[config.mk]
export PLATFORM = ihp-sg13g2
export DESIGN_NAME = tt_um_rps_match_flat
export DESIGN_NICKNAME = d
export VERILOG_FILES = /design/src/rtl/rps_pkg.sv /design/src/rtl/tt_um_rps_match_if.sv /design/src/rtl/rps_judge.sv /design/src/rtl/tt_um_rps_match.sv /design/src/flat_wrapper.sv
export SDC_FILE = /design/constraint.sdc
export NUM_CORES = 1
export LEC_CHECK = 0
export BUFFER_PORTS_ARGS = -buffer_cell sg13g2_buf_2
export CORE_MARGIN = 18
export CORE_UTILIZATION = 53
export DETAILED_ROUTE_END_ITERATION = 16
export PLACE_DENSITY_LB_ADDON = 0.25
export SYNTH_ARGS = -nofsm -noshare
export SYNTH_HDL_FRONTEND = slang
export SYNTH_HIERARCHICAL = 1
export SYNTH_SLANG_ARGS = --single-unit
[constraint.sdc]
create_clock -name clk -period 1.4 [get_ports clk]
set_clock_uncertainty 0.05 [all_clocks]
set_input_delay 0.07 -clock clk [delete_from_list [all_inputs] [get_ports clk]]
set_output_delay 0.07 -clock clk [all_outputs]
set_load 0.01 [all_outputs]
[src/rtl/rps_pkg.sv]
// Shared types and constants for the best-of-N stone/paper/scissors match
// controller: move encodings, judge verdicts, FSM states and ASCII result codes.
package rps_pkg;

  typedef enum logic [1:0] {
    STONE    = 2'b00,
    PAPER    = 2'b01,
    SCISSORS = 2'b10,
    BAD_MOVE = 2'b11
  } move_t;

  typedef enum logic [1:0] {
    TIE,
    P1,
    P2,
    INVALID
  } winner_t;

  typedef enum logic [1:0] {
    WAIT,
    RESOLVE,
    OVER
  } state_t;

  localparam logic [7:0] ASCII_T   = 8'd84;
  localparam logic [7:0] ASCII_1   = 8'd49;
  localparam logic [7:0] ASCII_2   = 8'd50;
  localparam logic [7:0] ASCII_Q   = 8'd63;
  localparam logic [7:0] ASCII_A   = 8'd65;
  localparam logic [7:0] ASCII_B   = 8'd66;
  localparam logic [7:0] ASCII_NUL = 8'd0;

endpackage

[src/rtl/tt_um_rps_match_if.sv]
// Tiny Tapeout user-module pin bundle; the harness side drives inputs as
// master, the match controller consumes them as slave.
interface tt_um_rps_match_if;
  logic       ena;
  logic [7:0] ui_in;
  logic [7:0] uo_out;
  logic [7:0] uio_in;
  logic [7:0] uio_out;
  logic [7:0] uio_oe;

  modport master (output ena, ui_in, uio_in, input uo_out, uio_out, uio_oe);
  modport slave  (input ena, ui_in, uio_in, output uo_out, uio_out, uio_oe);
endinterface

[src/rtl/rps_judge.sv]
// Combinational single-round judge: the only place the win table lives.
module rps_judge
  import rps_pkg::*;
(
  input  move_t   move_a,
  input  move_t   move_b,
  output winner_t winner
);

  always_comb begin
    winner = INVALID;
    if (move_a != BAD_MOVE && move_b != BAD_MOVE) begin
      if (move_a == move_b)
        winner = TIE;
      else if ((move_a == PAPER    && move_b == STONE)    ||
               (move_a == SCISSORS && move_b == PAPER)    ||
               (move_a == STONE    && move_b == SCISSORS))
        winner = P1;
      else
        winner = P2;
    end
  end

endmodule

[src/rtl/tt_um_rps_match.sv]
// Match controller: synchronizes pins, detects commit/new-match edges, latches
// moves, judges rounds and keeps scores until one player reaches ROUNDS_TO_WIN.
module tt_um_rps_match
  import rps_pkg::*;
#(
  parameter int unsigned ROUNDS_TO_WIN = 3
) (
  input logic              clk,
  input logic              rst_n,
  tt_um_rps_match_if.slave bus
);

  localparam logic [3:0] WIN_SCORE = 4'(ROUNDS_TO_WIN);

  logic [6:0] sync1, sync2;
  logic [2:0] prev_strobe;
  logic [2:0] rise;
  logic       p1_commit, p2_commit, new_match;

  state_t     state, state_nx;
  move_t      mv1, mv1_nx, mv2, mv2_nx;
  logic       pend1, pend1_nx, pend2, pend2_nx;
  logic [3:0] score1, score1_nx, score2, score2_nx;
  logic [7:0] result, result_nx;
  logic [3:0] score1_inc, score2_inc;
  winner_t    winner;

  logic unused;
  assign unused = ^{bus.ui_in[7], bus.uio_in};

  // The synchronizer and edge flops ignore ena, so edges seen while the block
  // is disabled are consumed and lost rather than replayed later.
  // NOTE: sequential state uses non-blocking assignments so every flop samples
  // the pre-edge value of its neighbours, which a shift chain depends on.
  always_ff @(posedge clk or negedge rst_n) begin
    if (!rst_n) begin
      sync1       <= '0;
      sync2       <= '0;
      prev_strobe <= '0;
    end else begin
      sync1       <= bus.ui_in[6:0];
      sync2       <= sync1;
      prev_strobe <= sync2[6:4];
    end
  end

  assign rise      = sync2[6:4] & ~prev_strobe;
  assign p1_commit = rise[0];
  assign p2_commit = rise[1];
  assign new_match = rise[2];

  rps_judge u_judge (
    .move_a (mv1),
    .move_b (mv2),
    .winner (winner)
  );

  assign score1_inc = score1 + 4'd1;
  assign score2_inc = score2 + 4'd1;

  // NOTE: every signal assigned here gets a default first; a path that leaves
  // one unassigned would infer a latch.
  always_comb begin
    state_nx  = state;
    mv1_nx    = mv1;
    mv2_nx    = mv2;
    pend1_nx  = pend1;
    pend2_nx  = pend2;
    score1_nx = score1;
    score2_nx = score2;
    result_nx = result;

    if (new_match) begin
      state_nx  = WAIT;
      pend1_nx  = 1'b0;
      pend2_nx  = 1'b0;
      score1_nx = '0;
      score2_nx = '0;
      result_nx = ASCII_NUL;
    end else begin
      case (state)
        WAIT: begin
          if (p1_commit && !pend1) begin
            pend1_nx = 1'b1;
            mv1_nx   = move_t'(sync2[1:0]);
          end
          if (p2_commit && !pend2) begin
            pend2_nx = 1'b1;
            mv2_nx   = move_t'(sync2[3:2]);
          end
          if (pend1_nx && pend2_nx) state_nx = RESOLVE;
        end
        RESOLVE: begin
          pend1_nx = 1'b0;
          pend2_nx = 1'b0;
          state_nx = WAIT;
          case (winner)
            TIE: result_nx = ASCII_T;
            P1: begin
              score1_nx = score1_inc;
              result_nx = ASCII_1;
              if (score1_inc == WIN_SCORE) begin
                state_nx  = OVER;
                result_nx = ASCII_A;
              end
            end
            P2: begin
              score2_nx = score2_inc;
              result_nx = ASCII_2;
              if (score2_inc == WIN_SCORE) begin
                state_nx  = OVER;
                result_nx = ASCII_B;
              end
            end
            default: result_nx = ASCII_Q;
          endcase
        end
        OVER:    state_nx = OVER;
        default: state_nx = WAIT;
      endcase
    end
  end

  always_ff @(posedge clk or negedge rst_n) begin
    if (!rst_n) begin
      state  <= WAIT;
      mv1    <= STONE;
      mv2    <= STONE;
      pend1  <= 1'b0;
      pend2  <= 1'b0;
      score1 <= '0;
      score2 <= '0;
      result <= ASCII_NUL;
    end else if (bus.ena) begin
      state  <= state_nx;
      mv1    <= mv1_nx;
      mv2    <= mv2_nx;
      pend1  <= pend1_nx;
      pend2  <= pend2_nx;
      score1 <= score1_nx;
      score2 <= score2_nx;
      result <= result_nx;
    end
  end

  assign bus.uo_out  = result;
  assign bus.uio_out = {score2, score1};
  assign bus.uio_oe  = 8'hFF;

endmodule

[src/flat_wrapper.sv]
// flat-port wrapper written by rule: the top's interface ports become plain ports
module tt_um_rps_match_flat import rps_pkg::*;
#(
  parameter int unsigned ROUNDS_TO_WIN = 3
)
  (clk, rst_n, bus_ena, bus_ui_in, bus_uio_in, bus_uo_out, bus_uio_out, bus_uio_oe);
  tt_um_rps_match_if bus_i ();
  input logic clk;
  input logic rst_n;
  input wire logic [$bits(bus_i.ena)-1:0] bus_ena;
  input wire logic [$bits(bus_i.ui_in)-1:0] bus_ui_in;
  input wire logic [$bits(bus_i.uio_in)-1:0] bus_uio_in;
  output wire logic [$bits(bus_i.uo_out)-1:0] bus_uo_out;
  output wire logic [$bits(bus_i.uio_out)-1:0] bus_uio_out;
  output wire logic [$bits(bus_i.uio_oe)-1:0] bus_uio_oe;
  assign bus_i.ena = bus_ena;
  assign bus_i.ui_in = bus_ui_in;
  assign bus_i.uio_in = bus_uio_in;
  assign bus_uo_out = bus_i.uo_out;
  assign bus_uio_out = bus_i.uio_out;
  assign bus_uio_oe = bus_i.uio_oe;
  tt_um_rps_match #(.ROUNDS_TO_WIN(ROUNDS_TO_WIN)) u_core (.clk(clk), .rst_n(rst_n), .bus(bus_i));
endmodule
[ihp-sg13g2_excerpts/config.mk]
# Some lines of ihp-sg13g2/config.mk
# The design's config.mk overrides what is set with ?=.
export DONT_USE_CELLS += \
sg13g2_lgcp_1 \
sg13g2_sighold \
sg13g2_slgcp_1 \
sg13g2_dfrbp_2
export CORE_MARGIN ?= 17.5
export PLACE_DENSITY ?= 0.65
export MIN_ROUTING_LAYER    ?= Metal2
export MAX_ROUTING_LAYER    ?= Metal5
[ihp-sg13g2_excerpts/tech.lef]
# Some lines of ihp-sg13g2/lef/sg13g2_tech.lef
LAYER Metal1
  TYPE ROUTING ;
  DIRECTION HORIZONTAL ;
  PITCH 0.42 ;
  WIDTH 0.16 ;
END Metal1
LAYER Metal2
  TYPE ROUTING ;
  DIRECTION VERTICAL ;
  PITCH 0.48 ;
  WIDTH 0.20 ;
END Metal2
LAYER Metal3
  TYPE ROUTING ;
  DIRECTION HORIZONTAL ;
  PITCH 0.42 ;
  WIDTH 0.20 ;
END Metal3
LAYER Metal4
  TYPE ROUTING ;
  DIRECTION VERTICAL ;
  PITCH 0.48 ;
  WIDTH 0.20 ;
END Metal4
LAYER Metal5
  TYPE ROUTING ;
  DIRECTION HORIZONTAL ;
  PITCH 0.42 ;
  WIDTH 0.20 ;
END Metal5
# Some lines of ihp-sg13g2/lef/sg13g2_stdcell.lef
SITE CoreSite
  CLASS CORE ;
  SIZE 0.48 BY 3.78 ;
END CoreSite
[ihp-sg13g2_excerpts/setRC.tcl]
# Some lines of ihp-sg13g2/setRC.tcl
# Resistance in kohm and capacitance in pF, per um of wire. Final timing uses extracted values instead.
set_layer_rc -layer Metal2 -resistance 2.53519E-03 -capacitance 1.69121E-04
set_layer_rc -layer Metal3 -resistance 1.54329E-03 -capacitance 1.82832E-04
set_layer_rc -layer Metal4 -resistance 6.31424E-04 -capacitance 1.66454E-04
set_layer_rc -layer Metal5 -resistance 6.84051E-04 -capacitance 8.57431E-05
set_wire_rc -signal -resistance 2.07259E-03 -capacitance 1.73072E-04
set_wire_rc -clock -resistance 2.48603E-03 -capacitance 1.44812E-04
[ihp-sg13g2_excerpts/cells.lib]
/* An excerpt, not the whole library; the values are those that the flow read. Cells: for some kinds
   of gate, the type with the most instances after synthesis of run 1. Some cells of the worst setup
   path after layout of run 1 are included. Delay tables are given for some arcs of that path, cut
   to the rows and columns near its slews and loads. Of an arc's conditions, only those that set its
   delay on the path are kept. Everything else is left out. */
/* ihp-sg13g2/lib/sg13g2_stdcell_typ_1p20V_25C.lib */
library (sg13g2_stdcell_typ_1p20V_25C) {
  delay_model : table_lookup;
  capacitive_load_unit (1,pf);
  leakage_power_unit : "1pW";
  time_unit : "1ns";
  voltage_unit : "1V";
  nom_temperature : 25;
  nom_voltage : 1.2;
  operating_conditions (sg13g2_stdcell_typ_1p20V_25C) {
    process : 1;
    temperature : 25;
    voltage : 1.2;
  }
  lu_table_template (TIMING_DELAY_7x7ds1) {
    variable_1 : input_net_transition;
    variable_2 : total_output_net_capacitance;
  }
  cell (sg13g2_dfrbpq_1) {
    area : 48.9888;
    cell_leakage_power : 510.516;
    pin (Q) {
      direction : "output";
      function : "IQ";
      max_capacitance : 0.3;
      timing () {
        related_pin : "CLK";
        timing_sense : non_unate;
        timing_type : rising_edge;
        cell_rise (TIMING_DELAY_7x7ds1) {
          index_1 ("0.0186, 0.0966");
          index_2 ("0.001, 0.0234, 0.039");
          values ( \
            "0.156312, 0.221556, 0.264872", \
            "0.193883, 0.259702, 0.303134" \
          );
        }
      }
    }
    pin (CLK) {
      direction : "input";
      capacitance : 0.00276968;
      rise_capacitance : 0.00296935;
      fall_capacitance : 0.00253673;
    }
    pin (D) {
      direction : "input";
      capacitance : 0.00141962;
      rise_capacitance : 0.00140953;
      fall_capacitance : 0.00142972;
    }
    pin (RESET_B) {
      direction : "input";
      capacitance : 0.00508666;
      rise_capacitance : 0.00509659;
      fall_capacitance : 0.00507838;
    }
    ff (IQ,IQN) {
      clear : "RESET_B'";
      clocked_on : "CLK";
      next_state : "D";
    }
  }
  cell (sg13g2_mux2_1) {
    area : 18.144;
    pin (X) {
      direction : "output";
      function : "(!S*A0)+(S*A1)";
      max_capacitance : 0.3;
      timing () {
        related_pin : "A0";
        timing_sense : positive_unate;
        timing_type : combinational;
        cell_rise (TIMING_DELAY_7x7ds1) {
          index_1 ("0.0186, 0.0966, 0.174");
          index_2 ("0.001, 0.0234, 0.039");
          values ( \
            "0.0777625, 0.147273, 0.190965", \
            "0.112718, 0.182556, 0.226343", \
            "0.136505, 0.207222, 0.25115" \
          );
        }
      }
    }
    pin (A0) {
      direction : "input";
      capacitance : 0.00278055;
      rise_capacitance : 0.00282301;
      fall_capacitance : 0.00273808;
    }
    pin (A1) {
      direction : "input";
      capacitance : 0.00288461;
      rise_capacitance : 0.0029269;
      fall_capacitance : 0.00284232;
    }
    pin (S) {
      direction : "input";
      capacitance : 0.00505031;
      rise_capacitance : 0.00509659;
      fall_capacitance : 0.00500403;
    }
  }
  cell (sg13g2_nand2_1) {
    area : 7.2576;
    cell_leakage_power : 81.2456;
    pin (Y) {
      direction : "output";
      function : "!(A*B)";
      max_capacitance : 0.3;
    }
    pin (A) {
      direction : "input";
      capacitance : 0.00288593;
      rise_capacitance : 0.00292764;
      fall_capacitance : 0.00284422;
    }
    pin (B) {
      direction : "input";
      capacitance : 0.00297812;
      rise_capacitance : 0.00309603;
      fall_capacitance : 0.0028602;
    }
  }
  cell (sg13g2_o21ai_1) {
    area : 9.072;
    cell_leakage_power : 126.64;
    pin (Y) {
      direction : "output";
      function : "!((A1+A2)*B1)";
      max_capacitance : 0.3;
      timing () {
        related_pin : "A1";
        timing_sense : negative_unate;
        timing_type : combinational;
        cell_fall (TIMING_DELAY_7x7ds1) {
          index_1 ("0.0186, 0.0966");
          index_2 ("0.001, 0.0234");
          values ( \
            "0.0463427, 0.141384", \
            "0.0732122, 0.176555" \
          );
        }
      }
    }
    pin (A1) {
      direction : "input";
      capacitance : 0.00337155;
      rise_capacitance : 0.00346418;
      fall_capacitance : 0.00327892;
    }
    pin (A2) {
      direction : "input";
      capacitance : 0.0033406;
      rise_capacitance : 0.00352754;
      fall_capacitance : 0.00315366;
    }
    pin (B1) {
      direction : "input";
      capacitance : 0.00320963;
      rise_capacitance : 0.00329962;
      fall_capacitance : 0.00311964;
    }
  }
  cell (sg13g2_xnor2_1) {
    area : 14.5152;
    pin (Y) {
      direction : "output";
      function : "!(A^B)";
      max_capacitance : 0.3;
      timing () {
        related_pin : "B";
        timing_sense : positive_unate;
        timing_type : combinational;
        when : "A";
        cell_rise (TIMING_DELAY_7x7ds1) {
          index_1 ("0.0186, 0.0966, 0.174");
          index_2 ("0.001, 0.0234");
          values ( \
            "0.0680719, 0.134896", \
            "0.100331, 0.168662", \
            "0.121679, 0.190904" \
          );
        }
      }
    }
    pin (A) {
      direction : "input";
      capacitance : 0.00562179;
      rise_capacitance : 0.00565498;
      fall_capacitance : 0.0055886;
    }
    pin (B) {
      direction : "input";
      capacitance : 0.00508831;
      rise_capacitance : 0.00510961;
      fall_capacitance : 0.00506701;
    }
  }
}
-- The excerpt's cells in the synthesized netlist of run 1
- instances and area (cell type ; count ; total area (um^2)):
    dfrbpq_1 ; 40 ; 1959.6
    o21ai_1 ; 17 ; 154.2
    nand2_1 ; 13 ; 94.3
    mux2_1 ; 10 ; 181.4
    xnor2_1 ; 2 ; 29.0
    types not in the excerpt (22) ; 83 ; 796.4
    total ; 165 ; 3215.0

-- Worst setup path after layout of run 1, arc by arc
With extracted wires. A load is pins plus wire; the timer also models wire resistance, so a delay can differ from the table's value at that load.
- path kind: flip-flop to flip-flop
- launch clock arrival: 0.2162 ns
- arc by arc (cell type ; arc ; edge in and out ; wire delay to the input (ns) ; input slew (ns) ; load capacitance (pF) ; cell delay (ns) ; arrival at the output (ns)):
    dfrbpq_1 ; CLK to Q ; rise to rise ; 0.0000 ; 0.0399 ; 0.0137 ; 0.2035 ; 0.4196
    nand2b_1 ; A_N to Y ; rise to rise ; 0.0001 ; 0.0641 ; 0.0056 ; 0.0850 ; 0.5048
    xnor2_1 ; B to Y ; rise to rise ; 0.0000 ; 0.0416 ; 0.0036 ; 0.0853 ; 0.5901
    mux2_1 ; A0 to X ; rise to rise ; 0.0000 ; 0.0641 ; 0.0190 ; 0.1538 ; 0.7440
    nor2b_1 ; B_N to Y ; rise to rise ; 0.0004 ; 0.0903 ; 0.0066 ; 0.1359 ; 0.8802
    o21ai_1 ; A1 to Y ; rise to fall ; 0.0000 ; 0.0816 ; 0.0202 ; 0.1554 ; 1.0356
    nor3_1 ; C to Y ; fall to rise ; 0.0002 ; 0.1412 ; 0.0085 ; 0.1607 ; 1.1966
    mux2_1 ; S to X ; rise to fall ; 0.0001 ; 0.1528 ; 0.0024 ; 0.1916 ; 1.3883
- arrival: 1.3883 ns
- required time: 1.4533 ns
- slack: 0.0650 ns

==> results of run 1 <==
worst register-to-register path, stage delays in order, from the launching register on:
cell and delay (ns):
dfrbpq_1 0.20, nand2b_1 0.09, xnor2_1 0.09, mux2_1 0.15, nor2b_1 0.14, o21ai_1 0.16, nor3_1 0.16, mux2_1 0.19
layer usage:
layer	routed length (um)	track usage, %
Metal2	2848	16.10
Metal3	2063	8.421
Metal4	165	0
Metal5	0	0
final cells by class:
class / instances / area share [%]
Sequential cell: 40 / 52.38
Multi-Input combinational cell: 105 / 29.05
Timing Repair Buffer: 50 / 12.75
Clock buffer: 9 / 3.492
Tie cell: 9 / 1.746
Inverter: 4 / 0.5820
metrics by stage:
step / total power [mW] / utilization, % / TNS (ns)
6_report: 3.364 / 64.04 / 0
5_1_grt: 3.568 / 64.04 / -0.03004
4_1_cts: 3.361 / 63.29 / 0
3_5_place_dp: 2.873 / 59.10 / 0
3_3_place_gp: 2.833 / 59.10 / 0
2_1_floorplan: 2.593 / - / 0
timing repair:
action | in CTS | in global routing
setup buffers | 0 | 4
endpoints found under the hold margin | 7 | 0
gates resized for setup | 0 | 1
hold buffers | 7 | 0
setup endpoints to repair | 0 | 3
state kept, by name (all words and copies together), names as in the netlist:
register and count:
u_core/state 2, u_core/sync2 7, u_core/bus.uo_out 7, u_core/pend1 1
u_core/score1 4, u_core/mv1 2, u_core/sync1 7, u_core/score2 4
u_core/prev_strobe 3, u_core/pend2 1, u_core/mv2 2
cells in the final DEF (no fill, tap or decap), types with 9 or more instances in the layout:
cell type | synthesis | routed
dfrbpq_1 | 40 | 40
buf_2 | 0 | 24
buf_1 | 10 | 18
o21ai_1 | 17 | 17
nand2_1 | 13 | 13
buf_4 | 3 | 10
mux2_1 | 10 | 10
nor2_1 | 9 | 9
power groups by stage:
stage	Clock, mW	Sequential, mW	Combinational, mW
3_3_place_gp	0	2.01	0.821
4_1_cts	0.489	2.01	0.859
3_5_place_dp	0	2.03	0.844
5_1_grt	0.543	2.04	0.990
2_1_floorplan	0	2.02	0.571
6_report	0.472	2.01	0.881
cells by family (layout without fill, tap and decap cells):
group / Yosys count / after routing
buffers and inverters: 18 / 63
other: 2 / 9
AO/OA/AOI/OAI: 29 / 29
multiplexers: 10 / 10
XOR/XNOR: 2 / 2
AND/OR/NAND/NOR: 64 / 64
flip-flops: 40 / 40
how the worst max path moves through the flow:
stage | depth (start not counted) | endpoint | startpoint
after floorplan | 7 | u_core/score1[3]$_DFFE_PN0P_ | u_core/mv1[1]$_DFFE_PN0P_
after global placement | 7 | u_core/score1[3]$_DFFE_PN0P_ | u_core/mv1[1]$_DFFE_PN0P_
after detailed placement | 7 | u_core/score2[2]$_DFFE_PN0P_ | u_core/mv2[1]$_DFFE_PN0P_
after CTS | 7 | u_core/score2[2]$_DFFE_PN0P_ | u_core/mv2[1]$_DFFE_PN0P_
after global routing | 7 | u_core/score2[3]$_DFFE_PN0P_ | u_core/mv2[1]$_DFFE_PN0P_
final | 7 | u_core/score2[3]$_DFFE_PN0P_ | u_core/mv2[1]$_DFFE_PN0P_
==> impl_metrics.csv, run 1 <==
group,metric,value,unit
worst_setup_path,r2r-end,"u_core/score2[3]$_DFFE_PN0P_",
detailed_routing,dr.pass1.iters,4,
global_route,grtUsageTotal,5.899,%
power,power_density,899.1,mW/mm^2
power,p_leak,153.9,nW
sta,finalWorstPathRequiredPeriod,1.335,ns
cts,root_buffer,"buf_4",
synthesis,yosys_warnings,5,
worst_setup_path,worstPathRequired,1.45,ns
die,core-area,0.005842,mm^2
cts,insertion_delay,0.22,ns
worst_setup_path,slowest_delay,0.20,ns
final_layout,final_layout_size_suffix_gt1_share,17.97,%
synthesis,synthXorXnorAreaFrac,0.9030,%
sta,tightestPinTransition,0.2655,ns
synthesis,netlist_instances,165,
worst_setup_path,cp_max_fo,4,
die,die_area,0.01297,mm^2
synthesis,synth_comb_area_leader,"simple AND/OR/NAND/NOR gates",
job,cap_viol_max_count,0,
worst_setup_path,critPathMostFrequentCell,"mux2_1",
die,fp.dieH,113.9,um
synthesis,synthTopCellsByCount,"dfrbpq_1, o21ai_1, nand2_1",
placed_design,place_hpwl,3803,um
sta,holdWs,0.06098,ns
sta,fin_ws,0.06498,ns
detailed_routing,vias,1259,
die,die_x,113.9,um
cts,cts_tree,"built",
worst_setup_path,slowest_stage,"dfrbpq_1",
worst_setup_path,reg2regPathDepth,7,
detailed_routing,wl_per_cell,23.40,um
placed_design,postPlaceCellArea,0.003453,mm^2
die,start_util,55.03,%
synthesis,yosys-top-cells-area,"dfrbpq_1, mux2_1, o21ai_1, nand2_1, or3_1",
min_path,hold_class,"input port to asynchronous set/reset pin",
power,vdd_ir_drop_max,6370,uV
detailed_routing,ant_nets,0,
synthesis,yosysUniqueCellTypes,27,
sta,drv_fanout,0,
final_layout,finalNonFillerCells,217,
synthesis,synth_compound_gate_area_share,8.745,%
cts,cts_buffer_depth,2,
sta,slew_headroom,89.41,%
synthesis,synth_area,0.003215,mm^2
cts,cts_made_buffers,9,
power,intPower,2.564,mW
synthesis,synth_top_area_cell,"dfrbpq_1",
worst_setup_path,critPathTopFamily,"simple AND/OR/NAND/NOR gates",
power,pwr-share-seq,59.8,%
placed_design,place_congestion,0.4747,
synthesis,synth-simple-area-share,18.28,%
synthesis,ys_seq_area_share,60.95,%
worst_setup_path,worstPathCellList,"nand2b_1 -> xnor2_1 -> mux2_1 -> nor2b_1 -> o21ai_1 -> nor3_1 -> mux2_1",
placed_design,dpl_worst_slack,0.1080,ns
sta,setup_viol,0,
die,io_pins,43,
die,num_rows,20,
cts,htree_levels,3,
placed_design,dp_cells,197,
final_layout,regArea,0.001960,mm^2
worst_setup_path,reg2reg_slack,0.06,ns
sta,slew_viol_final,0,
global_route,antenna_found_initial,0,
power,p_sw,0.7993,mW
worst_setup_path,end_kind,"flip-flop",
placed_design,portBuffers,24,
detailed_routing,viasPerCell,5.802,
final_layout,syn_to_final_growth,16.37,%
run_status,outcome,"finished, final reports clean",
final_layout,multi_input_area,0.001087,mm^2
final_layout,stdcell_area,0.003741,mm^2
detailed_routing,routed_wl,5077,um
detailed_routing,drt_iter0_drc,106,
final_layout,fin_nets,238,
global_route,grt_overflow,0,
synthesis,synth_seq_cells,40,
worst_setup_path,path_buf_inv,0,
worst_setup_path,timing.rr.start,"u_core/mv2[1]$_DFFE_PN0P_",
worst_setup_path,critical_path.startpoint_type,"flip-flop",
cts,clock_sinks,40,
sta,final_hold_viol_count,0,
synthesis,synth.most_common_cell,"dfrbpq_1",
power,pwr-share-clk,14.0,%
sta,fmax,0.7491,GHz
worst_setup_path,crit_arrival,1.39,ns
global_route,grt_pass1_vias,1263,
die,taps,0,
synthesis,yosys-mux-area-fraction,5.643,%
power,comb_power_share,26.2,%
global_route,grt_max_degree,9,
synthesis,synth_top_area_share,60.95,%
sta,timing.final.crit_share,95.36,%
final_layout,fillers,288,
synthesis,avgSynthCellArea,19.49,um^2
worst_setup_path,path_class,"flip-flop to flip-flop",
global_route,grt_pass1_wl,8172,um
detailed_routing,drc,0,
cts,clkSlewWorstSetupHoldPaths,0.04,ns
final_layout,n_antenna_cell,0,
power,swShare,23.76,%
synthesis,synth-main-ff-cell,"dfrbpq_1",
(Power assumes the default switching activity.)
==> run 2: changes to the inputs <==
--- a/config.mk
+++ b/config.mk
@@ -6,9 +6,13 @@
 export NUM_CORES = 1
 export LEC_CHECK = 0
 export BUFFER_PORTS_ARGS = -buffer_cell sg13g2_buf_2
+export CELL_PAD_IN_SITES_DETAIL_PLACEMENT = 1
+export CELL_PAD_IN_SITES_GLOBAL_PLACEMENT = 1
 export CORE_MARGIN = 18
-export CORE_UTILIZATION = 53
+export CORE_UTILIZATION = 43
+export CTS_CLUSTER_SIZE = 4
 export DETAILED_ROUTE_END_ITERATION = 16
+export GPL_TIMING_DRIVEN = 1
 export PLACE_DENSITY_LB_ADDON = 0.25
 export SYNTH_ARGS = -nofsm -noshare
 export SYNTH_HDL_FRONTEND = slang
==> run 2 against run 1 <==
  * Fmax grew 2.1%
  * Worst hold slack lost 0.0029 ns
  * Cell count shrank 0.46%
  * Clock power is essentially flat
  * Critical path depth is the same
==> impl_metrics.csv, run 2 (synthesized netlist as in run 1, its figures left out) <==
group,metric,value,unit
worst_setup_path,worstPathRequired,1.46,ns
power,swShare,23.72,%
min_path,hp-start,"bus_ena",
sta,slew_viol_final,0,
detailed_routing,dr.pass1.iters,3,
power,power_density,899.4,mW/mm^2
global_route,grt_max_degree,9,
placed_design,place_congestion,0.4809,
power,intPower,2.563,mW
die,num_rows,22,
sta,rsz0062_at_grt,"false",
worst_setup_path,reg2regPathDepth,7,
worst_setup_path,slowest_stage,"dfrbpq_1",
sta,fmax,0.7651,GHz
min_path,hold_class,"input port to flip-flop",
worst_setup_path,crit_arrival,1.37,ns
sta,slew_headroom,89.94,%
cts,cts_made_buffers,9,
cts,cts_tree,"built",
detailed_routing,wl_per_cell,23.25,um
global_route,grt_overflow,0,
sta,drv_fanout,0,
die,taps,0,
sta,tightestPinTransition,0.2523,ns
die,die_x,122.5,um
global_route,antenna_found_initial,0,
power,p_sw,0.7971,mW
die,core-area,0.007145,mm^2
sta,timing.final.crit_share,93.36,%
worst_setup_path,slowest_delay,0.21,ns
power,comb_power_share,26.2,%
sta,tns,0,ns
worst_setup_path,critical_path.startpoint_type,"flip-flop",
cts,root_buffer,"buf_4",
power,pwr-share-clk,14.0,%
detailed_routing,vias,1184,
global_route,grtUsageTotal,5.056,%
detailed_routing,routed_wl,5021,um
cts,insertion_delay,0.22,ns
cts,cts_buffer_depth,2,
global_route,grt_pass1_wl,8359,um
worst_setup_path,timing.rr.start,"u_core/mv2[1]$_DFFE_PN0P_",
final_layout,final_cell_mix,"dfrbpq_1, buf_2, o21ai_1",
final_layout,syn_to_final_growth,16.20,%
min_path,whs_path_depth,3,
final_layout,layout_commonest_cell,"dfrbpq_1",
cts,clkSlewWorstSetupHoldPaths,0.04,ns
power,vdd_ir_drop_max,4568,uV
placed_design,place_hpwl,3946,um
final_layout,n_antenna_cell,0,
placed_design,portBuffers,24,
worst_setup_path,end_kind,"flip-flop",
detailed_routing,viasPerCell,5.481,
die,io_pins,43,
power,total_power,3.360,mW
global_route,grt_pass1_vias,1343,
job,cap_viol_max_count,0,
detailed_routing,drt_iter0_drc,54,
power,pwr-share-seq,59.9,%
cts,htree_levels,3,
worst_setup_path,crit_start,"u_core/mv2[1]$_DFFE_PN0P_",
detailed_routing,ant_nets,0,
sta,finalWorstPathRequiredPeriod,1.307,ns
worst_setup_path,worstPathCellList,"nand2b_1 -> xnor2_1 -> mux2_2 -> nor2b_1 -> o21ai_1 -> nor3_1 -> mux2_1",
die,start_util,45.00,%
worst_setup_path,cp_max_fo,4,
worst_setup_path,path_class,"flip-flop to flip-flop",
detailed_routing,drc,0,
sta,setup_viol,0,
power,p_leak,214.6,nW
sta,final_hold_viol_count,0,
die,fp.dieH,122.5,um
final_layout,final_layout_size_suffix_gt1_share,18.98,%
cts,clock_sinks,40,
final_layout,fin_nets,237,
run_status,outcome,"finished, final reports clean",
placed_design,postPlaceCellArea,0.003456,mm^2
final_layout,stdcell_area,0.003736,mm^2
die,die_area,0.01500,mm^2
run 2: changes by cell type in the layout (fill, tap and decap cells not counted), sizes merged:
cell	before	now
dlygate4sd3	7	8
buf	52	50
run 2: what timing repair did:
action | in CTS | in global routing
endpoints found under the setup margin | 0 | 3
endpoints found under the hold margin | 7 | 4
hold buffers | 7 | 1
gates resized for setup | 0 | 1
setup buffers | 0 | 2
run 2: final cells by class:
| class | instances | area, um^2 |
|---|---|---|
| Clock buffer | 9 | 130.6 |
| Fill cell | 467 | 3409 |
| Inverter | 4 | 21.77 |
| Multi-Input combinational cell | 105 | 1081 |
| Sequential cell | 40 | 1960 |
| Tie cell | 9 | 65.32 |
| Timing Repair Buffer | 49 | 477.2 |
run 2: metal layers:
metal   track usage (%)  share of wire (%)  wire [um]
Metal2            13.43                 59       2962
Metal3            7.559                 41       2056
Metal4                0              0.040          2
Metal5                0                  0          0
run 2: stage by stage:
stage / setup WS, ns / hold WS [ns] / utilization, % / cells
6_report: 0.09296 / 0.05809 / 52.29 / 216
5_1_grt: 0.009384 / 0.04759 / 52.29 / 216
4_1_cts: 0.06175 / 0.004471 / 51.80 / 213
3_5_place_dp: 0.06555 / 0.1116 / 48.37 / 197
3_3_place_gp: 0.1318 / 0.1111 / 48.37 / 197
2_1_floorplan: 0.1770 / 0.05223 / - / 172
run 2: worst paths after layout:
kind / to / slack, ns
max reg2reg: u_core/score2[2]$_DFFE_PN0P_ / 0.09
max: u_core/score2[2]$_DFFE_PN0P_ / 0.09
min reg2reg: u_core/sync2[0]$_DFF_PN0_ / 0.15
min in group asynchronous: u_core/score1[0]$_DFFE_PN0P_ / 0.37
max in group asynchronous: u_core/mv2[1]$_DFFE_PN0P_ / 0.50
min: u_core/pend2$_DFFE_PN0P_ / 0.06
run 2: worst max-delay path, delay by kind of cell, from the launching register on:
| kind | cells | cell delay, ns |
|---|---|---|
| AO/OA/AOI/OAI | 1 | 0.13 |
| multiplexers | 2 | 0.34 |
| AND/OR/NAND/NOR | 3 | 0.37 |
| XOR/XNOR | 1 | 0.09 |
| flip-flops | 1 | 0.21 |
run 2: power groups by stage:
stage | clock network [mW] | logic, mW | registers (mW)
6_report | 0.469 | 0.879 | 2.01
5_1_grt | 0.532 | 0.988 | 2.04
4_1_cts | 0.487 | 0.873 | 2.02
3_5_place_dp | 0 | 0.856 | 2.03
3_3_place_gp | 0 | 0.829 | 2.02
2_1_floorplan | 0 | 0.571 | 2.02
==> run 3: changes to the inputs <==
--- a/config.mk
+++ b/config.mk
@@ -12,7 +12,7 @@
 export CORE_UTILIZATION = 43
 export CTS_CLUSTER_SIZE = 4
 export DETAILED_ROUTE_END_ITERATION = 16
-export GPL_TIMING_DRIVEN = 1
+export GPL_TIMING_DRIVEN = 0
 export PLACE_DENSITY_LB_ADDON = 0.25
 export SYNTH_ARGS = -nofsm -noshare
 export SYNTH_HDL_FRONTEND = slang
==> run 3 against run 2 <==
  * Largest cell class unchanged
  * Critical endpoint is now u_core/score1[2]$_DFFE_PN0P_
  * Largest power group unchanged
  * Flip-flop and latch count unchanged
  * Global-route usage is 0.38 points higher
  * Die area stayed put
  * Sequential power about the same
  * Non-clock buffer count is 12 higher
  * Fmax is 0.62% lower
  * Highest routed layer unchanged
  * Cell count increased by 5.6%
  * Utilization increased by 2.1 points
  * Critical path type unchanged
  * Count of clock-buffer cells in the layout unchanged
  * Setup slack worse by 0.0082 ns
==> impl_metrics.csv, run 3 (synthesized netlist as in run 1, its figures left out) <==
group,metric,value,unit
run_status,outcome,"finished, final reports clean",
die,num_rows,22,
final_layout,final_layout_size_suffix_gt1_share,22.37,%
worst_setup_path,crit_start,"u_core/state[0]$_DFFE_PN0P_",
detailed_routing,routed_wl,5688,um
power,pwr-share-clk,13.9,%
die,core-area,0.007145,mm^2
detailed_routing,routed-wl-metal4,41,um
detailed_routing,viasPerCell,5.662,
job,cap_viol_max_count,0,
global_route,antenna_found_initial,0,
detailed_routing,drt_iter0_drc,79,
final_layout,fin_nets,249,
sta,finalWorstPathRequiredPeriod,1.315,ns
global_route,grt_overflow,0,
global_route,grt_max_degree,9,
worst_setup_path,timing.rr.start,"u_core/state[0]$_DFFE_PN0P_",
placed_design,dpl_worst_slack,-0.03187,ns
worst_setup_path,slowest_delay,0.18,ns
cts,cts_buffer_depth,2,
cts,htree_levels,3,
sta,tns,0,ns
detailed_routing,wl_metal3,2301,um
placed_design,place_congestion,0.4887,
power,comb_power_share,27.9,%
worst_setup_path,critical_path.startpoint_type,"flip-flop",
power,vdd_ir_drop_max,6667,uV
detailed_routing,wl_per_cell,24.95,um
final_layout,stdcell_area,0.003886,mm^2
detailed_routing,vias,1291,
cts,cts_made_buffers,9,
power,p_leak,203.8,nW
power,p_sw,0.8441,mW
global_route,grtUsageTotal,5.441,%
final_layout,fillers,469,
global_route,grt_pass1_vias,1384,
sta,rsz0062_at_grt,"false",
power,pwr-share-seq,58.3,%
cts,clkSlewWorstSetupHoldPaths,0.04,ns
placed_design,place_hpwl,4302,um
worst_setup_path,crit_arrival,1.38,ns
min_path,hold_class,"input port to flip-flop",
sta,drv_fanout,0,
cts,root_buffer,"buf_4",
detailed_routing,ant_nets,0,
die,io_pins,43,
sta,holdWs,0.04709,ns
min_path,hp-start,"bus_ena",
worst_setup_path,end_kind,"flip-flop",
sta,tightestPinTransition,0.2343,ns
placed_design,portBuffers,24,
worst_setup_path,cp_max_fo,8,
sta,fin_ws,0.08475,ns
power,total_power,3.462,mW
power,swShare,24.38,%
power,power_density,890.7,mW/mm^2
detailed_routing,dr.pass1.iters,4,
detailed_routing,drc,0,
sta,slew_headroom,90.66,%
die,taps,0,
worst_setup_path,reg2reg_slack,0.08,ns
cts,clock_sinks,40,
sta,final_hold_viol_count,0,
sta,fmax,0.7603,GHz
worst_setup_path,slowest_stage,"dfrbpq_1",
final_layout,syn_to_final_growth,20.88,%
cts,cts_tree,"built",
power,intPower,2.617,mW
min_path,whs_endpoint,"u_core/pend2$_DFFE_PN0P_",
worst_setup_path,r2r-end,"u_core/score1[2]$_DFFE_PN0P_",
worst_setup_path,path_class,"flip-flop to flip-flop",
sta,setup_viol,0,
worst_setup_path,worstPathRequired,1.46,ns
detailed_routing,wl_metal2,3345,um
cts,insertion_delay,0.23,ns
global_route,grt_pass1_wl,9043,um
die,fp.dieH,122.5,um
final_layout,final_cell_mix,"dfrbpq_1, buf_2, buf_1",
die,die_area,0.01500,mm^2
sta,slew_viol_final,0,
final_layout,n_antenna_cell,0,
sta,timing.final.crit_share,93.95,%
worst_setup_path,reg2regPathDepth,9,
min_path,whs_path_depth,3,
die,die_x,122.5,um
worst_setup_path,worstPathCellList,"buf_4 -> buf_2 -> nor2b_2 -> o21ai_1 -> buf_4 -> buf_8 -> buf_2 -> nor3_2 -> mux2_1",
final_layout,layout_commonest_cell,"dfrbpq_1",
die,start_util,45.00,%
placed_design,postPlaceCellArea,0.003556,mm^2
[run 3: changes by cell type in the layout (fill, tap and decap cells not counted), moves of 3 or more]
cell,change
buf_4,+3
nor2b_1,-3
nor2b_2,+3
buf_1,+9
[run 3: layout make-up]
class | instances | area [um^2] | share of cell area [%]
plain buffers | 14 | 139.7 | 3.595
clock buffers | 9 | 130.6 | 3.361
inverters | 4 | 21.77 | 0.5602
multi-input cells | 105 | 1107 | 28.48
flip-flops and latches | 40 | 1961 | 50.47
tie cells | 9 | 65.32 | 1.681
repair buffers | 47 | 460.9 | 11.86
[run 3: per-stage QoR]
| step | util (%) | cells |
|---|---|---|
| 2_1_floorplan | - | 172 |
| 3_3_place_gp | 48.76 | 196 |
| 3_5_place_dp | 49.77 | 206 |
| 4_1_cts | 53.66 | 225 |
| 5_1_grt | 54.39 | 228 |
| 6_report | 54.39 | 228 |
[run 3: per-layer routing]
layer   global-route usage (%)  up-vias  part of all wire [%]
Metal4                       0        0                  0.72
Metal2                   14.69      579                    59
Metal1                       -      699                     -
Metal3                   7.952       13                    40
Metal5                       0        -                     0
[run 3: worst max-delay path: cells and delay by family (launching register included)]
family | cells | cell delay (ns)
AND/OR/NAND/NOR | 2 | 0.24
flip-flops | 1 | 0.18
buffers and inverters | 5 | 0.50
multiplexers | 1 | 0.17
AO/OA/AOI/OAI | 1 | 0.07
[run 3: worst max path at each step]
stage | end | slack [ns] | cells past startpoint
2_1_floorplan | u_core/score1[3]$_DFFE_PN0P_ | 0.18 | 7
3_3_place_gp | u_core/score1[3]$_DFFE_PN0P_ | 0.05 | 7
3_5_place_dp | u_core/score1[2]$_DFFE_PN0P_ | -0.03 | 9
4_1_cts | u_core/score1[2]$_DFFE_PN0P_ | 0.004 | 8
5_1_grt | u_core/score1[2]$_DFFE_PN0P_ | 0.01 | 8
6_report | u_core/score1[2]$_DFFE_PN0P_ | 0.08 | 9
[run 3: power groups by stage]
| stage | logic, mW | clock network, mW | registers (mW) |
|---|---|---|---|
| finish | 0.964 | 0.481 | 2.02 |
| global route | 1.07 | 0.545 | 2.04 |
| CTS | 0.883 | 0.497 | 2.01 |
| detailed placement | 0.855 | 0 | 2.03 |
| global placement | 0.802 | 0 | 2.01 |
| floorplan | 0.571 | 0 | 2.02 |
[run 3: repair_timing]
| item | 4_1_cts | 5_1_grt |
|---|---|---|
| pin swaps | 1 | 2 |
| hold buffers | 8 | 0 |
| gates resized for setup | 1 | 9 |
| setup buffers | 2 | 3 |
| hold endpoints to repair | 8 | 0 |
| endpoints found under the setup margin | 5 | 11 |
